==> src/rtl/spi_cmd_pkg.sv <==
// Shared definitions for the SPI command sequencer.
// Holds the command byte values and the parser state encoding.
package spi_cmd_pkg;

    localparam logic [7:0] CMD_CONF_WR   = 8'h2A;
    localparam logic [7:0] CMD_ADDR_WR   = 8'h2B;
    localparam logic [7:0] CMD_DATA_WR   = 8'h2C;
    localparam logic [7:0] CMD_FRAME_GO  = 8'h2D;
    localparam logic [7:0] CMD_STATUS_RD = 8'h2E;

    typedef enum logic [2:0] {
        ST_CMD    = 3'd0,
        ST_CONF_H = 3'd1,
        ST_CONF_L = 3'd2,
        ST_ADDR_H = 3'd3,
        ST_ADDR_L = 3'd4,
        ST_DATA   = 3'd5,
        ST_SINK   = 3'd6
    } state_e;

endpackage

==> src/rtl/spi_cmd_ctrl.sv <==
// Command sequencer between the SPI byte slave and the LED frame logic.
// Parses each chip-select frame into a command plus arguments and drives
// the pixel RAM write port, the LED-count register and the frame-start
// request; supplies the status reply byte for MISO.
//
// Ports:
//   clk_i, rst_n_i          clock, asynchronous active-low reset
//   spi_cs_n_i              chip select (active low)
//   spi_byte_vld_i/data_i   received byte strobe and value
//   spi_byte_data_o         next byte for the slave to transmit
//   frame_busy_i            LED output engine refreshing
//   ram_wr_en/addr/data_o   registered pixel RAM write port
//   led_cnt_o               configured LED count
//   frame_start_o           one-cycle refresh request
module spi_cmd_ctrl
    import spi_cmd_pkg::*;
#(
    parameter int ADDR_WIDTH = 11,
    parameter int CNT_WIDTH  = 16
) (
    input  logic                  clk_i,
    input  logic                  rst_n_i,
    input  logic                  spi_cs_n_i,
    input  logic                  spi_byte_vld_i,
    input  logic [7:0]            spi_byte_data_i,
    output logic [7:0]            spi_byte_data_o,
    input  logic                  frame_busy_i,
    output logic                  ram_wr_en_o,
    output logic [ADDR_WIDTH-1:0] ram_wr_addr_o,
    output logic [7:0]            ram_wr_data_o,
    output logic [CNT_WIDTH-1:0]  led_cnt_o,
    output logic                  frame_start_o
);

    localparam logic [ADDR_WIDTH-1:0] ADDR_ONE = {{(ADDR_WIDTH-1){1'b0}}, 1'b1};

    state_e                state_q, state_d;
    logic [7:0]            hold_q, hold_d;
    logic [ADDR_WIDTH-1:0] addr_q, addr_d;
    logic                  pending_q, pending_d;
    logic [CNT_WIDTH-1:0]  led_cnt_q, led_cnt_d;
    logic                  wr_en_q, wr_en_d;
    logic [ADDR_WIDTH-1:0] wr_addr_q, wr_addr_d;
    logic [7:0]            wr_data_q, wr_data_d;
    logic                  start_q, start_d;
    logic [7:0]            reply_q, reply_d;
    logic [15:0]           arg16;

    // Both two-byte arguments share the high-byte hold register.
    assign arg16 = {hold_q, spi_byte_data_i};

    always_ff @(posedge clk_i or negedge rst_n_i) begin
        if (!rst_n_i) begin
            state_q   <= ST_CMD;
            hold_q    <= 8'h00;
            addr_q    <= '0;
            pending_q <= 1'b0;
            led_cnt_q <= '0;
            wr_en_q   <= 1'b0;
            wr_addr_q <= '0;
            wr_data_q <= 8'h00;
            start_q   <= 1'b0;
            reply_q   <= 8'h00;
        end else begin
            state_q   <= state_d;
            hold_q    <= hold_d;
            addr_q    <= addr_d;
            pending_q <= pending_d;
            led_cnt_q <= led_cnt_d;
            wr_en_q   <= wr_en_d;
            wr_addr_q <= wr_addr_d;
            wr_data_q <= wr_data_d;
            start_q   <= start_d;
            reply_q   <= reply_d;
        end
    end

    always_comb begin
        state_d   = state_q;
        hold_d    = hold_q;
        addr_d    = addr_q;
        pending_d = pending_q;
        led_cnt_d = led_cnt_q;
        wr_en_d   = 1'b0;
        wr_addr_d = wr_addr_q;
        wr_data_d = wr_data_q;
        start_d   = 1'b0;
        reply_d   = reply_q;

        // Start request is independent of the byte stream; a FRAME_GO in the
        // same cycle re-arms pending below.
        if (pending_q && !frame_busy_i) begin
            start_d   = 1'b1;
            pending_d = 1'b0;
        end

        if (spi_cs_n_i) begin
            // Release aborts any partial argument; bytes seen now are dropped.
            state_d = ST_CMD;
            reply_d = 8'h00;
        end else if (spi_byte_vld_i) begin
            reply_d = 8'h00;
            unique case (state_q)
                ST_CMD: begin
                    state_d = ST_SINK;
                    case (spi_byte_data_i)
                        CMD_CONF_WR:   state_d = ST_CONF_H;
                        CMD_ADDR_WR:   state_d = ST_ADDR_H;
                        CMD_DATA_WR:   state_d = ST_DATA;
                        CMD_FRAME_GO:  pending_d = 1'b1;
                        CMD_STATUS_RD: reply_d = {6'h00, pending_q, frame_busy_i};
                        default:       state_d = ST_SINK;
                    endcase
                end
                ST_CONF_H: begin
                    hold_d  = spi_byte_data_i;
                    state_d = ST_CONF_L;
                end
                ST_CONF_L: begin
                    led_cnt_d = arg16[CNT_WIDTH-1:0];
                    state_d   = ST_SINK;
                end
                ST_ADDR_H: begin
                    hold_d  = spi_byte_data_i;
                    state_d = ST_ADDR_L;
                end
                ST_ADDR_L: begin
                    addr_d  = arg16[ADDR_WIDTH-1:0];
                    state_d = ST_SINK;
                end
                ST_DATA: begin
                    wr_en_d   = 1'b1;
                    wr_addr_d = addr_q;
                    wr_data_d = spi_byte_data_i;
                    addr_d    = addr_q + ADDR_ONE;
                end
                default: state_d = ST_SINK;
            endcase
        end
    end

    assign spi_byte_data_o = reply_q;
    assign ram_wr_en_o     = wr_en_q;
    assign ram_wr_addr_o   = wr_addr_q;
    assign ram_wr_data_o   = wr_data_q;
    assign led_cnt_o       = led_cnt_q;
    assign frame_start_o   = start_q;

endmodule

==> config.mk <==
export PLATFORM = ihp-sg13g2
export DESIGN_NAME = spi_cmd_ctrl
export DESIGN_NICKNAME = d
export VERILOG_FILES = /design/src/rtl/spi_cmd_pkg.sv /design/src/rtl/spi_cmd_ctrl.sv
export SDC_FILE = /design/constraint.sdc
export NUM_CORES = 1
export LEC_CHECK = 0
export ABC_AREA = 1
export BUFFER_PORTS_ARGS = -buffer_cell sg13g2_buf_2
export CAP_MARGIN = 20
export CORE_MARGIN = 25
export CORE_UTILIZATION = 59
export CTS_CLUSTER_SIZE = 6
export DETAILED_ROUTE_END_ITERATION = 7
export PLACE_DENSITY = 0.87
export SLEW_MARGIN = 10
export SYNTH_ARGS = -nofsm -noshare
export SYNTH_HDL_FRONTEND = slang
export SYNTH_SLANG_ARGS = --single-unit
==> constraint.sdc <==
create_clock -name clk_i -period 1.95 [get_ports clk_i]
set_input_delay 0.195 -clock clk_i [delete_from_list [all_inputs] [get_ports clk_i]]
set_output_delay 0.195 -clock clk_i [all_outputs]
set_load 0.1 [all_outputs]
* Word-level counts from Yosys, hierarchy flattened
Index checks and enable logic that the tools add are counted.
Word-level totals: register bits 68, bits of input ports 13, output and inout bits 45, word-level logic and storage cells 52
Operators by class: add/subtract/negate cells 1, equality and inequality tests 11, mux-type cells 18, bitwise logic cells 1, reductions and logical operators 11
Operators with widths (count):
- $eq A8 B6 Y1 const B | 5
- $pmux W11 S2 | 1
- $mux W8 | 2
- $pmux W3 S4 | 1
- $reduce_and A3 Y1 | 4
- $add A11 B1 Y11 const B | 1
- $mux W1 | 9
- $pmux W3 S3 | 1
- $eq A3 B2 Y1 const B | 2
- $eq A3 B3 Y1 const B | 2
- $mux W3 | 2
- $mux W2 | 2
- $reduce_bool A2 Y1 | 2
- $eq A3 B1 Y1 const B | 1
- $logic_not A3 Y1 | 1
- $ne A2 B2 Y1 const B | 1
- $reduce_and A2 Y1 | 1
- $reduce_or A2 Y1 | 1
- $logic_and A1 B1 Y1 | 1
- $logic_not A1 Y1 | 1
- $not A1 Y1 | 1

* Logic depth before layout (Yosys ltp)
depth in word-level cells 7, gate-level depth with buffers 9, gate-level depth less buffers 9

* Least setup slack after synthesis
Ideal clock, no wire load.
path type flip-flop to flip-flop, start register addr_q[0], end register addr_q[10], library setup time 119 ps, arrival time 895 ps, required time 1831 ps, setup slack 936 ps, cell stages (with the launch flop) 10, path buffers 0, period minus slack after synthesis 1014 ps, cells stage by stage dfrbpq_1 > nand2_2 > nor3_2 > nand4_1 > nor3_2 > nand2_1 > nand2_1 > nand3_1 > nand2_1 > nand2_1
Between the ends: cells in the longest elaborated chain, start to end 2
Ends and longest elaborated chain:
- start: declaration | line spi_cmd_ctrl.sv:39 | logic [ADDR_WIDTH-1:0] addr_q, addr_d;
- start signal: assignment | line spi_cmd_ctrl.sv:67 | addr_q <= addr_d;
- $add A11 B1 Y11 | line spi_cmd_ctrl.sv:135 | addr_d = addr_q + ADDR_ONE;
- $pmux W11 S2 | line spi_cmd_ctrl.sv:103 | unique case (state_q)
Every way passes these cells. A chain may end at the register's enable or synchronous reset.

* Final worst setup path
start register state_q[0], end register wr_data_q[5] (netlist: ram_wr_data_o[5])
Between the ends: cells in the longest elaborated chain, start to end 2
Ends and longest elaborated chain:
- start: declaration | line spi_cmd_ctrl.sv:37 | state_e state_q, state_d;
- start signal: assignment | line spi_cmd_ctrl.sv:65 | state_q <= state_d;
- $eq A3 B3 Y1 | line spi_cmd_ctrl.sv:103
- $reduce_and A3 Y1 (no source line)
- end signal: assignment | line spi_cmd_ctrl.sv:72 | wr_data_q <= wr_data_d;
- end: declaration | line spi_cmd_ctrl.sv:44 | logic [7:0] wr_data_q, wr_data_d;
Every way passes these cells.

==> results.md <==
* Worst Path Required at 2.15 ns
* Multi-input gate area at 1550 sq um
* Global-route wire length before repair at 15.3 mm
* Slew headroom at 0.830
* Post-Syn Area at 4970 sq um
* RSZ-0062 raised after global routing: false
* Critical path's slowest cell: dfrbpq_1
* Synth warn at 1
* Critical path, cell by cell: inv_1 > nor3_2 > inv_2 > nor2_2 > buf_1 > buf_1 > nor2_1 > a21oi_1
* First-pass DRT Iterations at 4
* Worst-path maximum fanout at 8
* TritonCTS clock tree: built
* # port buffers at 51
* Maximum root-to-sink buffer count at 2
* Period utilization at 0.684
* Max-fanout violation count at 1
* Final hold violation count at 0
* Root Buffer: buf_4
* Synth cell types at 25
* Clk_skew at 0.00290 ns
* Commonest non-fill, non-tap cell in the layout: dfrbpq_1
* Setup crit end kind: register
* Worst slew pin tran at 0.427 ns
* # resized after CTS at 0
* Die Y at 142 microns
* Class of the worst hold path: in2reg
* Fin. max-slew vios at 0
* Max Clock Freq at 749 MHz
* Setup violators final at 0
* Most frequent cells in the layout: dfrbpq_1 (62), buf_2 (51), nand2_1 (40)
* Vias/cell at 6.20
* FF+latch count, synth at 62
* Core area at 7930 sq um
* Core Rows at 23
* GP Congestion at 0.505
* Run status: complete, but fails checks
* GRT Util Overall at 0.0711
* Num tapcells at 0
* Max cap viols at 0
* Share of layout cells above drive strength 1 at 0.215
* Slowest cell delay on critical path at 0.21 ns
* WL/cell at 26.1 microns
* Syn avg cell area at 17.1 sq um
* Dominant synthesized flop cell: dfrbpq_1
* FF+latch area at 3040 sq um
* Violated checks: fanout limit
* Pleak at 165 nW
* Final Power at 3.30 mW
* Initial antenna violation count at 0
* Detail Route Antenna Nets at 0
* Setup WS pre-CTS at 0.640 ns
* CTS buffer count at 17
* P per Cell Area at 556 nW/um^2
* Type of the worst setup path: reg2reg
* Crit start category: register
* DRC at 0
* Nets at 389
* DP Wirelength at 7.59 mm
* Total die area at 20100 sq um
* Post-CTS setup buffers at 0
* CP top delay family: buffers and inverters
* Initial DRC Count at 212
* Worst skew pair latency at 0.33 ns
* Hold Slack at 0.0307 ns
* Filler cell count at 343
* H-tree depth at 4
* Routed Wire Length at 9.80 mm
* Vias after detailed routing at 2333
* Synthesis-to-finish area growth at 19.3%
* Ant. Diodes at 0
* Overflow after GRT at 0
* Vias in the first global route at 2306
* I/O Pins at 58
* Starting Density at 0.627
* IR Drop Worst-Case VDD at 9960 uV
* Final WS setup at 0.616 ns
* Critical Path AT at 1.53 ns
* Synth Instances at 291
* Most frequent CP cell: buf_1
* Clock Pin Slew Worst Setup and Hold Paths at 0.03 ns
* Largest net degree at the start of global routing at 17
* Setup total negative slack at 0 ns
* DIE WIDTH at 142 microns
* Clk sink count at 62
* Critical path buffer and inverter count at 4
* Tmin final at 1.33 ns
* Sequential area share after synthesis at 0.611
[stage by stage]
| step | util | instances | cell area, sq um |
|---|---|---|---|
| after floorplan | - | 296 | 5010 |
| after CTS | 0.748 | 376 | 5930 |
| after global routing | 0.748 | 376 | 5930 |
| after global placement | 0.695 | 356 | 5510 |
| final | 0.748 | 376 | 5930 |
| after detailed placement | 0.695 | 356 | 5510 |
[cells by family (layout without fill, tap and decap cells)]
kind of cell	Yosys count	in the layout	share of synthesized area
AO/OA/AOI/OAI	74	74	0.139
XOR/XNOR	1	1	0.00292
buffers and inverters	56	136	0.0756
flip-flops	62	62	0.611
multiplexers	5	5	0.0183
other	1	6	0.00146
AND/OR/NAND/NOR	92	92	0.152
[final cells by class]
type | instances | area share
repair buffers | 78 | 0.113
flip-flops and latches | 62 | 0.512
clock buffers | 17 | 0.0661
inverters | 39 | 0.0383
clock inverters | 2 | 0.00184
tie cells | 6 | 0.00735
multi-input cells | 172 | 0.261
[state kept, by name, indices dropped and copies added (netlist names)]
signal and cells:
led_cnt_o 16, addr_q 11, ram_wr_addr_o 11, hold_q 8
ram_wr_data_o 8, state_q 3, spi_byte_data_o 2, frame_start_o 1
pending_q 1, ram_wr_en_o 1
[synthesized netlist by cell type, types with 4 or more instances]
cell | count | area, sq um
o21ai_1 | 38 | 345
mux2_1 | 5 | 90.7
nand2_1 | 40 | 290
inv_1 | 33 | 180
nand3_1 | 10 | 90.7
nor3_2 | 4 | 65.3
a22oi_1 | 8 | 86.8
a21oi_1 | 27 | 245
nor2_1 | 26 | 189
buf_1 | 11 | 79.8
inv_2 | 5 | 36.3
buf_2 | 5 | 45.4
dfrbpq_1 | 62 | 3040
[where the power goes]
group | internal [mW] | switching (mW) | total [mW]
Combinational | 0.0907 | 0.366 | 0.457
Sequential | 1.85 | 0.0389 | 1.89
Clock | 0.620 | 0.335 | 0.954
[final timing paths]
check	from	end	slack [ns]	cells past startpoint
setup reg to reg	state_q[0]	ram_wr_data_o[5]	0.62	8
hold reg to reg	led_cnt_o[9]	led_cnt_o[9]	0.29	2
min in group asynchronous	rst_n_i	ram_wr_data_o[3]	0.09	1
hold / removal	spi_cs_n_i	state_q[2]	0.03	2
max in group asynchronous	rst_n_i	led_cnt_o[13]	1.30	3
setup / recovery	state_q[0]	ram_wr_data_o[5]	0.62	8
[metal layers]
| metal | vias to the layer above | track usage | wire [microns] |
|---|---|---|---|
| Metal1 | 1163 | - | - |
| Metal2 | 1069 | 0.188 | 5250 |
| Metal3 | 97 | 0.105 | 4120 |
| Metal4 | 4 | 0.000930 | 408 |
| Metal5 | - | 0 | 23 |
[worst reg2reg max path, delay by kind of cell (launching register included)]
| kind | cells | stage delay, ns |
|---|---|---|
| buffers and inverters | 4 | 0.55 |
| AND/OR/NAND/NOR | 3 | 0.36 |
| AO/OA/AOI/OAI | 1 | 0.08 |
| flip-flops | 1 | 0.21 |
[repair_timing]
action                                 4_1_cts  5_1_grt
hold buffers                                 1        0
endpoints found under the hold margin        1        0
setup endpoints to repair                    0        0
Power figures use the tool's default switching activity.
